$ cat config.mk
export PLATFORM = ihp-sg13g2
export DESIGN_NAME = tube_scan_ctrl
export DESIGN_NICKNAME = d
export VERILOG_FILES = /design/src/rtl/tube_scan_ctrl.sv
export SDC_FILE = /design/constraint.sdc
export NUM_CORES = 1
export LEC_CHECK = 0
export ABC_AREA = 1
export BUFFER_PORTS_ARGS = -buffer_cell sg13g2_buf_2
export CORE_MARGIN = 20
export CORE_UTILIZATION = 30
export DETAILED_ROUTE_END_ITERATION = 6
export PLACE_DENSITY = 0.54
export SKIP_CTS_REPAIR_TIMING = 1
export SYNTH_ARGS = -nofsm -noshare
export SYNTH_HDL_FRONTEND = slang
export SYNTH_SLANG_ARGS = --single-unit
$ cat constraint.sdc
create_clock -name clk -period 2.3 [get_ports clk]
set_clock_uncertainty 0.05 [all_clocks]
set_input_delay 0.69 -clock clk [delete_from_list [all_inputs] [get_ports clk]]
set_output_delay 0.69 -clock clk [all_outputs]
set_load 0.02 [all_outputs]
$ cat src/rtl/tube_scan_ctrl.sv
// rtl/tube_scan_ctrl.sv - digit-multiplex scan scheduler and configuration registers for the 7-segment tube
//
// Owns the dwell counter, scan index and one-hot digit selects for tube
// groups 0/1/2, plus software-programmable scan period, PWM brightness and
// leading-zero blanking. The tube data path uses scan_idx to fetch segment
// data; this block only decides which digit is lit and when.
//
// Ports:
//   clk         system clock
//   reset       synchronous, active-high reset
//   WE          bus write enable
//   Addr[31:2]  bus word address ({Addr,2'b00} is the byte address)
//   Din[31:0]   bus write data
//   word1[31:0] current 8-nibble display value (used only for blanking)
//   Dout[31:0]  combinational read data for CTRL / PERIOD, 0 elsewhere
//   scan_idx    current digit position 0..3
//   digit_sel0  one-hot select, group 0 (nibbles 0-3)
//   digit_sel1  one-hot select, group 1 (nibbles 4-7)
//   digit_sel2  select for group 2 (single digit)
//   pwm_on      brightness gate

module tube_scan_ctrl #(
    parameter logic [31:0] CTRL_ADDR   = 32'h00007f40,
    parameter logic [31:0] PERIOD_ADDR = 32'h00007f44,
    parameter logic [31:0] PERIOD_RST  = 32'd10000
) (
    input  logic        clk,
    input  logic        reset,
    input  logic        WE,
    input  logic [31:2] Addr,
    input  logic [31:0] Din,
    input  logic [31:0] word1,
    output logic [31:0] Dout,
    output logic [1:0]  scan_idx,
    output logic [3:0]  digit_sel0,
    output logic [3:0]  digit_sel1,
    output logic        digit_sel2,
    output logic        pwm_on
);

    // Configuration registers
    logic        en_q, en_d;
    logic        lzb_q, lzb_d;
    logic [3:0]  bright_q, bright_d;
    logic [31:0] period_q, period_d;

    // Scan state
    logic [31:0] dwell_q, dwell_d;
    logic [3:0]  pwm_q, pwm_d;
    logic [1:0]  idx_q, idx_d;

    logic        ctrl_hit;
    logic        period_hit;
    logic        ctrl_we;
    logic        period_we;
    logic        scan_stop;

    logic [7:0]  tail_zero;
    logic        blank0;
    logic        blank1;
    logic [3:0]  onehot;

    always_comb begin
        ctrl_hit   = ({Addr, 2'b00} == CTRL_ADDR);
        period_hit = ({Addr, 2'b00} == PERIOD_ADDR);
        ctrl_we    = WE & ctrl_hit;
        period_we  = WE & period_hit;
    end

    // Register file and scan sequencing
    always_comb begin
        en_d     = en_q;
        lzb_d    = lzb_q;
        bright_d = bright_q;
        period_d = period_q;
        dwell_d  = dwell_q;
        pwm_d    = pwm_q;
        idx_d    = idx_q;

        if (ctrl_we) begin
            en_d     = Din[0];
            lzb_d    = Din[1];
            bright_d = Din[5:2];
        end
        if (period_we) begin
            period_d = Din;
        end

        // Disabling parks the scan on the very edge of the CTRL write so the
        // following cycle is already dark at index 0. While off, the dwell
        // counter tracks the (possibly just written) period so re-enabling
        // starts with a full dwell.
        scan_stop = !en_q || (ctrl_we && !Din[0]);

        if (scan_stop) begin
            idx_d   = 2'd0;
            dwell_d = period_d;
            pwm_d   = 4'd0;
        end else begin
            pwm_d = pwm_q + 4'd1;
            if (period_we) begin
                // A period write restarts the current dwell and wins over a
                // coinciding expiry: the index holds this edge.
                dwell_d = Din;
            end else if (dwell_q == 32'd0) begin
                dwell_d = period_q;
                idx_d   = idx_q + 2'd1;
            end else begin
                dwell_d = dwell_q - 32'd1;
            end
        end
    end

    always_ff @(posedge clk) begin
        if (reset) begin
            en_q     <= 1'b1;
            lzb_q    <= 1'b0;
            bright_q <= 4'd15;
            period_q <= PERIOD_RST;
            dwell_q  <= PERIOD_RST;
            pwm_q    <= 4'd0;
            idx_q    <= 2'd0;
        end else begin
            en_q     <= en_d;
            lzb_q    <= lzb_d;
            bright_q <= bright_d;
            period_q <= period_d;
            dwell_q  <= dwell_d;
            pwm_q    <= pwm_d;
            idx_q    <= idx_d;
        end
    end

    // tail_zero[k] is set when nibbles k..7 of word1 are all zero.
    always_comb begin
        tail_zero = 8'd0;
        for (int k = 0; k < 8; k++) begin
            tail_zero[k] = ((word1 >> (4 * k)) == 32'd0);
        end
    end

    always_comb begin
        // Position 0 always shows, so a value of zero still displays "0".
        blank0     = lzb_q && (idx_q != 2'd0) && tail_zero[{1'b0, idx_q}];
        blank1     = lzb_q && tail_zero[{1'b1, idx_q}];
        onehot     = 4'b0001 << idx_q;

        pwm_on     = en_q && (pwm_q <= bright_q);
        scan_idx   = idx_q;
        digit_sel0 = (pwm_on && !blank0) ? onehot : 4'd0;
        digit_sel1 = (pwm_on && !blank1) ? onehot : 4'd0;
        digit_sel2 = pwm_on;
    end

    always_comb begin
        Dout = 32'd0;
        if (ctrl_hit) begin
            Dout = {26'd0, bright_q, lzb_q, en_q};
        end else if (period_hit) begin
            Dout = period_q;
        end
    end

endmodule

Word-level counts from Yosys, hierarchy flattened:

Index checks and enable logic that the tools add are counted.

* register bits after elaboration: 76
* latch bits: 0
* memory bits (writable): 0
* bits in read-only memories: 0
* word-level logic and storage cells: 55
* memories kept: 0

* add/subtract/negate cells: 3
* multipliers: 0
* divide/modulo/power cells: 0
* $lt $le $gt $ge: 3
* equality and inequality tests: 2
* shifts and indexed selects: 1
* muxes and demuxes: 12
* bitwise logic cells: 3
* reduce and logical (&&, ||, !) cells: 24

Operators with widths (number)
* 32-bit logical NOT: 9
* 32-bit two-way mux: 6
* 30-bit by 13-bit equality test with 1-bit output, second input constant: 2
* 32-bit by 1-bit subtractor with 32-bit output, second input constant: 1
* 4-bit two-way mux: 2
* 1-bit logical AND: 7
* 4-bit by 1-bit adder with 4-bit output, second input constant: 1
* 1-bit binary-select mux with 2-bit select: 2
* 4-bit <= comparator: 1
* 1-bit logical NOT: 4
* 2-bit by 4-bit less-than comparator with 1-bit output, second input constant: 1
* 3-bit by 4-bit less-than comparator with 1-bit output, second input constant: 1
* 1-bit by 2-bit left shift with 4-bit output, first input constant: 1
* 2-bit by 1-bit adder with 2-bit output, second input constant: 1
* 1-bit AND: 2
* 1-bit two-way mux: 2
* 2-bit AND reduction: 1
* 2-bit nonzero test: 1
* 2-bit OR reduction: 1
* 1-bit logical OR: 1
* 1-bit inverter: 1

Logic depth before layout (Yosys ltp):

Gate-level depths: netlist (run 1).

* word-level depth: 7
* gate-level depth with buffers: 16
* depth with buffers taken out: 14

Worst setup path before layout (run 1):

OpenSTA, ideal clock, no wires.

* path kind: input to output
* start: input port Addr[7] (netlist bit)
* end: output port Dout[10]
* data arrival time: 1.612 ns
* data required time: 1.560 ns
* path slack: -0.052 ns
* stages on the path: 9
* cells stage by stage: nor2_1 nand3_1 nor3_1 inv_1 nor3_1 nand2_1 buf_2 buf_1 nor2_1

* word-level cells in the longest chain between the ends: 3

Ends and longest elaborated chain
* start, declared: RTL line 30 `input logic [31:2] Addr,`
* 30-bit by 13-bit equality test with 1-bit output: RTL line 65 `period_hit = ({Addr, 2'b00} == PERIOD_ADDR);`
* 32-bit two-way mux: RTL line 159 `end else if (period_hit) begin`
* 32-bit two-way mux (*): RTL line 157 `if (ctrl_hit) begin`
* end, declared: RTL line 33 `output logic [31:0] Dout,`

Mark *: on every way between the ends. The rest lies on a longest branch, timed or not.

Worst setup path in the final report (run 1):

* start: input port Addr[18] (netlist bit)
* end: output port Dout[0]

Same word-level chain as after synthesis.

==> results of run 1 <==
[layout by cell type (no fill, tap or decap), types with 4 or more instances in the layout]
cell and n:
buf_4 4, or2_1 5, nor2_1 83, nor3_1 13, nor3_2 9, a22oi_1 16, buf_1 44, inv_1 85
tiehi 76, nand2_2 7, buf_2 140, nand2_1 55, o21ai_1 58, nand3_1 28, nand2b_1 5, a21o_1 8
buf_8 24, nor2_2 30, dfrbpq_1 76, buf_16 21, xnor2_1 13, nor2b_1 6, a21oi_1 69, nor4_1 8
and2_1 8
[power by group]
part / switching, uW / total, uW / internal (uW)
clock: 446 / 1490 / 1040
sequential: 8.15 / 1790 / 1780
combinational: 76.2 / 154 / 77.5
total: 530 / 3430 / 2900
[registers in the layout, indices dropped and copies added, names as in the netlist]
| name | flops |
|---|---|
| bright_q | 4 |
| period_q | 32 |
| en_q | 1 |
| dwell_q | 32 |
| scan_idx | 2 |
| lzb_q | 1 |
| pwm_q | 4 |
[synth_stat cells]
cell | number | area (um2)
a21oi_1 | 69 | 626
nand4_1 | 3 | 32.7
nor2_1 | 110 | 798
a22oi_1 | 16 | 174
nand3_1 | 28 | 254
o21ai_1 | 58 | 526
nand2_1 | 60 | 435
buf_1 | 22 | 160
nand3b_1 | 1 | 12.7
xnor2_1 | 13 | 189
buf_8 | 1 | 23.6
nor3_2 | 5 | 81.6
nor4_1 | 10 | 109
or2_1 | 5 | 45.4
nand2_2 | 2 | 21.8
nor3_1 | 17 | 154
a221oi_1 | 1 | 14.5
buf_2 | 3 | 27.2
tiehi | 1 | 7.26
buf_4 | 1 | 14.5
nor2_2 | 3 | 32.7
nor2b_1 | 8 | 72.6
inv_2 | 2 | 14.5
nand2b_1 | 6 | 54.4
a21o_1 | 8 | 102
or4_1 | 3 | 43.5
inv_1 | 82 | 446
dfrbpq_1 | 76 | 3720
and2_1 | 8 | 72.6
[kinds of logic after synthesis]
group | Yosys count | synth area share (%)
simple gates | 269 | 26.9
other cells | 1 | 0.0878
buf+inv | 111 | 8.30
compound gates | 152 | 17.4
xor+xnor | 13 | 2.28
flops | 76 | 45.0
[metal layers]
layer / GRT usage, % / part of all wire [%]
Metal2: 15.4 / 53
Metal3: 11.0 / 45
Metal4: 0 / 1.4
Metal5: 0 / 0.049
[final timing paths]
check / end / cells past startpoint
min: pwm_q[0]$_SDFF_PP0_ / 1
max reg2reg: dwell_q[8]$_SDFF_PP1_ / 14
max: Dout[0] / 9
min reg2reg: pwm_q[0]$_SDFF_PP0_ / 1
[critical path: stages]
cell and delay (ns):
buf_2 0.06, nor4_1 0.16, nand3_1 0.15, nor3_2 0.12
buf_1 0.10, nand2_2 0.05, buf_8 0.08, o21ai_1 0.12
buf_2 0.14
[cell type report]
type	instances	area (um2)	area share, %
multi-input cells	434	4030	33.7
flip-flops and latches	76	3720	31.1
repair buffers	216	2420	20.2
clock buffers	17	749	6.27
tie cells	76	552	4.61
inverters	84	466	3.90
clock inverters	4	21.8	0.182
[through the flow]
stage,instance area [um2],total power [uW],util (%)
floorplan,8900,1870,-
global placement,10700,1950,39.9
detailed placement,10700,1950,39.9
CTS,11500,3450,42.8
global route,12000,3530,44.4
finish,12000,3430,44.4
==> results.toml, run 1 <==
[worst_setup_path]
r2r_start = "dwell_q[0]$_SDFF_PP0_"
reg2reg_slack_ns = 0.25
crit_start = "Addr[18]"
worstSetupPathType = "primary input to output port"
worstPathMaxFanout = 7
required_ns = 1.56
cp.arrival_ns = 1.68
start_kind = "primary input"
end_kind = "output port"

[drt]
route.metal3.wl_mm = 9.25
routed-wl-metal4_um = 292
metal2Wirelength_mm = 11.0
viasPerCell = 5.07
drtPass1Iterations = 4
remaining_drc_errors = 0
vias = 4595
drtAntennaViolNets = 0
wl_per_cell_um = 22.6
drt_iter0_markers = 155
finalWirelength_mm = 20.5

[cts]
cts_root_buf = "buf_8"
clkLatencyLatePin_ns = 0.30
htreeDepth = 4
cts_made_buffers = 17
clkTransAtPathRegs_ns = 0.03
cts_sinks = 76
tritoncts = "done"
cts_buffer_depth = 2

[global_route]
antenna_found_initial = 0
grt_pass1_vias = 4729
grt-ovfl-total = 0
track_usage_pct = 6.48
grt_pass1_wl_mm = 30.8
grt_max_degree = 17

[synthesis]
synth_cells = 622
synth_seq_area_share_pct = 45.0
yosys_warnings = 1
ys_seq_elements = 76
mappedNetlistArea_um2 = 8270
synthDistinctLibCells = 29
synth.avg_cell_area_um2 = 13.3

[floorplan]
initial_core_util_pct = 30.7
core_area_um2 = 26900
dieArea_um2 = 42400
rows = 43
fp.dieW_um = 206
ios = 141
fp.dieH_um = 206
n_tap_cell = 0

[sta]
maxSlewHeadroom_pct = 89.7
setup_viol = 40
drv_slew = 0
rsz0062_at_grt = "true"
setup_tns_ns = -2.73
fin_ws_ns = -0.119
whs_ns = 0.243
final_hold_viol_count = 0
fmax_ghz = 0.413
period_needed_ns = 2.42
worst_slew_pin_slew_ns = 0.257
drv_fanout = 1
period_share_pct = 105

[pwr]
p_leak_uw = 0.995
ir_worst_vdd_v = 0.00391
power.density_nw_per_um2 = 287

[final_layout]
layout-drive-gt1-share_pct = 26.8
finalNetCount = 1002
syn_to_final_growth_pct = 44.7
n_antenna_cell = 0
final_cells = 907
nFillCells = 1722

[flow_run]
drv_cap = 0

[outcome]
violations = "max-fanout violations, negative setup slack"
outcome = "finished, violations left"

[placed_design]
dp_slack_ns = -0.208
dp_cells = 878
io_buffers = 136
dpl.hpwl_mm = 17.1
routabilityCongestion = 0.549

[worst_hold_path]
worstHoldStart = "pwm_q[0]$_SDFF_PP0_"
hp-class = "register to register"
Note: power is estimated with default switching activity, not from simulation.
==> run 2, diff against run 1 <==
--- a/constraint.sdc
+++ b/constraint.sdc
@@ -4,2 +4,2 @@
 set_output_delay 0.69 -clock clk [all_outputs]
-set_load 0.02 [all_outputs]
+set_load 0.01 [all_outputs]
==> results.toml, run 2 (synthesis results as in run 1) <==
[outcome]
outcome = "finished, violations left"
violations = "max-fanout violations, negative setup slack"

[drt]
wl_per_cell_um = 22.8
drtPass1Iterations = 4
drt_iter0_markers = 143
drtAntennaViolNets = 0
finalWirelength_mm = 20.6
viasPerCell = 5.08
vias = 4597
remaining_drc_errors = 0

[pwr]
netSwitchingFraction_pct = 15.6
design_power_total_uw = 3440
power.density_nw_per_um2 = 293
sequentialPowerShare_pct = 52.0
p_leak_uw = 1.01
power.internal_uw = 2900
switchingPower_uw = 535
pwr-share-comb_pct = 4.5
clock_power_share_pct = 43.5
ir_worst_vdd_v = 0.00627

[sta]
drv_slew = 0
period_needed_ns = 2.44
final_hold_viol_count = 0
period_share_pct = 106
setup_tns_ns = -3.69
setup_viol = 39
fin_ws_ns = -0.135
maxSlewHeadroom_pct = 89.4
fmax_ghz = 0.411
drv_fanout = 1
worst_slew_pin_slew_ns = 0.267
rsz0062_at_grt = "true"

[floorplan]
ios = 141
initial_core_util_pct = 30.7
core_area_um2 = 26900
fp.dieW_um = 206
rows = 43
fp.dieH_um = 206
dieArea_um2 = 42400
n_tap_cell = 0

[global_route]
grt-ovfl-total = 0
grt_pass1_wl_mm = 31.3
track_usage_pct = 6.56
antenna_found_initial = 0
grt_max_degree = 17
grt_pass1_vias = 4827

[final_layout]
layout_common_cells = "buf_2 (147), nor2_1 (89), inv_1 (86)"
finalNetCount = 1000
syn_to_final_growth_pct = 42.0
layout_commonest_cell = "buf_2"
top_regs = "dwell_q: 32 flops, period_q: 32 flops"
layout-drive-gt1-share_pct = 25.5
n_antenna_cell = 0

[placed_design]
routabilityCongestion = 0.545
io_buffers = 136
dpl.hpwl_mm = 16.9

[worst_setup_path]
worstSetupPathType = "primary input to output port"
start_kind = "primary input"
crit_chain = "buf_16 -> nand3_1 -> nor4_2 -> nand3_1 -> nor3_2 -> nand2_2 -> inv_1 -> nand2_1 -> o21ai_1 -> buf_2"
cpMostUsedCell = "nand3_1"
cp.arrival_ns = 1.70
worstPathMaxFanout = 6
end_kind = "output port"
crit_family = "simple AND/OR/NAND/NOR gates"
critPathMaxStageDelay_ns = 0.13
required_ns = 1.56
cp_num_buf_inv = 3
slowest_stage = "nand3_1"

[cts]
cts_buffer_depth = 2
htreeDepth = 4
cts_made_buffers = 17
clkTransAtPathRegs_ns = 0.03
tritoncts = "done"
cts_root_buf = "buf_8"
clkLatencyLatePin_ns = 0.30
cts_sinks = 76

[worst_hold_path]
hp-class = "register to register"

[flow_run]
drv_cap = 0
run 2: changes by cell type in the layout (fill, tap and decap cells not counted), moves of 2 or more:
cell,before,now
buf_2,140,147
nor2_1,83,89
nor2_2,30,24
buf_1,44,46
buf_8,24,12
run 2: final cells by class:
class                      count  area (um2)
clock inverter                 4        21.8
tie                           76         552
inverter                      84         461
clock buffer                  17         749
fill                        1714       15200
sequential                    76        3720
multi-input combinational    434        4010
timing repair buffer         214        2230
run 2: worst paths after layout:
kind                              start                     end  slack, ns  cells after the start
setup reg to reg  dwell_q[0]$_SDFF_PP0_  dwell_q[17]$_SDFF_PP0_       0.25                     13
setup / recovery               Addr[10]                 Dout[4]      -0.14                     10
hold reg to reg     pwm_q[0]$_SDFF_PP0_     pwm_q[0]$_SDFF_PP0_       0.24                      1
hold / removal      pwm_q[0]$_SDFF_PP0_     pwm_q[0]$_SDFF_PP0_       0.24                      1
run 2: metal layers:
layer   wire length (um)  global-route usage (%)  vias to the layer above
Metal4               129                       0                        0
Metal2             11400                    16.1                     1967
Metal1                 -                       -                     2602
Metal3              9100                    10.7                       28
Metal5                 0                       0                        -
run 2: worst reg2reg max path: stages, from the launching register on:
cell and delay, ns:
dfrbpq_1 0.19, nor2_2 0.07, nand3_1 0.15, nor3_2 0.14, nand3_1 0.19, nor3_2 0.11, nand3_1 0.15, nor3_2 0.14
nand3_1 0.20, nor2_2 0.18, buf_2 0.19, nand2_1 0.08, nand3_1 0.05, a21oi_1 0.06
run 2: power groups by stage:
stage | Sequential, uW | Clock (uW) | Combinational (uW)
6_report | 1790 | 1490 | 156
5_1_grt | 1790 | 1580 | 174
4_1_cts | 1790 | 1530 | 146
3_5_place_dp | 1800 | 0 | 145
3_3_place_gp | 1800 | 0 | 144
2_1_floorplan | 1800 | 0 | 71.1
run 2: stage by stage:
stage / hold WS (ns) / setup WS (ns) / util, % / cell area, um2 / instances
after floorplan: 0.209 / 0.0122 / - / 8810 / 697
after global placement: 0.232 / -0.247 / 39.2 / 10600 / 878
after detailed placement: 0.228 / -0.232 / 39.2 / 10600 / 878
after CTS: 0.238 / -0.237 / 42.1 / 11300 / 899
after global routing: 0.250 / -0.275 / 43.6 / 11700 / 905
final: 0.236 / -0.135 / 43.6 / 11700 / 905
==> run 3, diff against run 2 <==
ABC_AREA = 0   (was 1)
CORE_MARGIN = not set   (was 20)
PLACE_DENSITY = 0.53   (was 0.54)
==> results.toml, run 3 <==
[synthesis]
ys_top_cells_by_count = "nand2_1 (79), dfrbpq_1 (76), a21oi_1 (72)"
ys_seq_elements = 76
synth_cells = 679
synth_comb_area_leader = "simple AND/OR/NAND/NOR gates"
yosys-top-cells-area = "dfrbpq_1 (40%), a21oi_1 (7.0%), nand2_1 (6.1%)"
synth-main-ff-cell = "dfrbpq_1"
yosysTopAreaCell = "dfrbpq_1"
synthDistinctLibCells = 33
mappedNetlistArea_um2 = 9370
synth.avg_cell_area_um2 = 13.8
yosys_warnings = 1
synth_seq_area_share_pct = 39.8
yosysMostFrequentCell = "nand2_1"
synth_compound_area_share_pct = 15.8
synth_top_area_share_pct = 39.8
synth_mux_area_share_pct = 0.387
synth-xor-area-share_pct = 4.34
yosys.area_share.simple_pct = 31.9

[pwr]
netSwitchingFraction_pct = 16.9
power.density_nw_per_um2 = 276
clock_power_share_pct = 42.5
p_leak_uw = 1.17
sequentialPowerShare_pct = 50.9
ir_worst_vdd_v = 0.00427
pwr-share-comb_pct = 6.6
switchingPower_uw = 599
power.internal_uw = 2940
design_power_total_uw = 3540

[sta]
fin_ws_ns = -0.0807
drv_fanout = 1
fmax_ghz = 0.420
setup_viol = 35
worst_slew_pin_slew_ns = 0.465
rsz0062_at_grt = "true"
period_share_pct = 104
drv_slew = 0
period_needed_ns = 2.38
whs_ns = 0.250
maxSlewHeadroom_pct = 81.5
final_hold_viol_count = 0

[worst_setup_path]
worstSetupPathType = "primary input to output port"
cp.arrival_ns = 1.64
critPathMaxStageDelay_ns = 0.22
required_ns = 1.56
slowest_stage = "or4_1"
cpMostUsedCell = "buf_2"
start_kind = "primary input"
crit_chain = "buf_2 -> or4_1 -> nor3_2 -> nand4_1 -> buf_2 -> buf_8 -> buf_16 -> nor3_2 -> buf_2"
end_kind = "output port"
worstPathMaxFanout = 8

[final_layout]
layout-drive-gt1-share_pct = 23.6
layout_common_cells = "buf_2 (147), buf_1 (84), nand2_1 (78)"
multiInputGateArea_um2 = 5170
syn_to_final_growth_pct = 37.2
layout_commonest_cell = "buf_2"
ff_latch_area_um2 = 3720
nFillCells = 1970
n_antenna_cell = 0
finalNetCount = 1061
top_regs = "dwell_q: 32 flops, period_q: 32 flops"
final_cells = 966

[cts]
cts_buffer_depth = 2
cts_root_buf = "buf_8"
cts_made_buffers = 17
cts_sinks = 76
tritoncts = "done"
htreeDepth = 4
clkTransAtPathRegs_ns = 0.03
clkLatencyLatePin_ns = 0.30

[outcome]
violations = "max-fanout violations, negative setup slack"
outcome = "finished, violations left"

[global_route]
grt_max_degree = 17
antenna_found_initial = 0
grt_pass1_vias = 5786
grt-ovfl-total = 0
track_usage_pct = 7.53
grt_pass1_wl_mm = 38.1

[placed_design]
dpl.hpwl_mm = 21.2
io_buffers = 136
dp_cells = 942
routabilityCongestion = 0.568

[drt]
drt_iter0_markers = 227
wl_per_cell_um = 26.3
remaining_drc_errors = 0
viasPerCell = 5.64
finalWirelength_mm = 25.4
vias = 5444
drtAntennaViolNets = 0
drtPass1Iterations = 4

[worst_hold_path]
hp-class = "register to register"

[floorplan]
core_area_um2 = 30600
n_tap_cell = 0
initial_core_util_pct = 30.6
ios = 141
fp.dieW_um = 212
rows = 46
dieArea_um2 = 44800
fp.dieH_um = 212

[flow_run]
drv_cap = 0
## run 3: cell types whose count changed in the layout (fill, tap and decap cells not counted), sizes merged, moves of 18 or more
cell / delta
nor2: -78
inv: -38
nand2b: +38
buf: +35
nand4: +29
a221oi: +21
o21ai: -21
nand2: +18
## run 3: metal layers
| layer | global-route usage, % | wire length [um] | vias up |
|---|---|---|---|
| Metal1 | - | - | 2930 |
| Metal2 | 16.4 | 11900 | 2449 |
| Metal3 | 13.7 | 12900 | 63 |
| Metal4 | 0.227 | 556 | 2 |
| Metal5 | 0 | 7 | - |
## run 3: metrics by stage
stage                     util, %  setup slack, ns  setup TNS [ns]  cell area, um2
after floorplan                 -           0.0234               0           10000
after global placement       38.3           -0.198           -5.46           11700
after detailed placement     38.3           -0.236           -6.34           11700
after CTS                    40.8           -0.244           -6.54           12500
after global routing         41.9           -0.166           -4.62           12800
final                        41.9          -0.0807           -2.16           12800
## run 3: path summary, 6_finish.rpt
| kind | from | to | slack, ns | depth (start not counted) |
|---|---|---|---|---|
| max | Addr[25] | Dout[28] | -0.08 | 9 |
| min | period_q[15]$_SDFF_PP0_ | period_q[15]$_SDFF_PP0_ | 0.25 | 2 |
| max reg2reg | dwell_q[12]$_SDFF_PP0_ | scan_idx[1]$_SDFFE_PP0P_ | 0.41 | 7 |
| min reg2reg | period_q[15]$_SDFF_PP0_ | period_q[15]$_SDFF_PP0_ | 0.25 | 2 |
## run 3: power groups by stage
stage / Sequential [uW] / Clock [uW] / Combinational [uW]
after CTS: 1800 / 1530 / 225
after global routing: 1810 / 1580 / 258
final: 1800 / 1500 / 234
after detailed placement: 1820 / 0 / 224
after global placement: 1820 / 0 / 222
after floorplan: 1810 / 0 / 121
## run 3: cells by family after synthesis
family,count (synthesis)
simple gates,323
xor+xnor,28
buf+inv,104
compound gates,145
mux,2
flops,76
other cells,1
## run 3: layout make-up
type / instances / area share (%)
multi-input cells: 498 / 40.2
inverters: 46 / 1.95
tie cells: 76 / 4.29
flip-flops and latches: 76 / 29.0
clock buffers: 17 / 5.83
clock inverters: 4 / 0.169
repair buffers: 249 / 18.6
## run 3: critical path: cells and delay by family
| family | cells | cell delay, ns |
|---|---|---|
| buf+inv | 5 | 0.47 |
| simple gates | 4 | 0.48 |
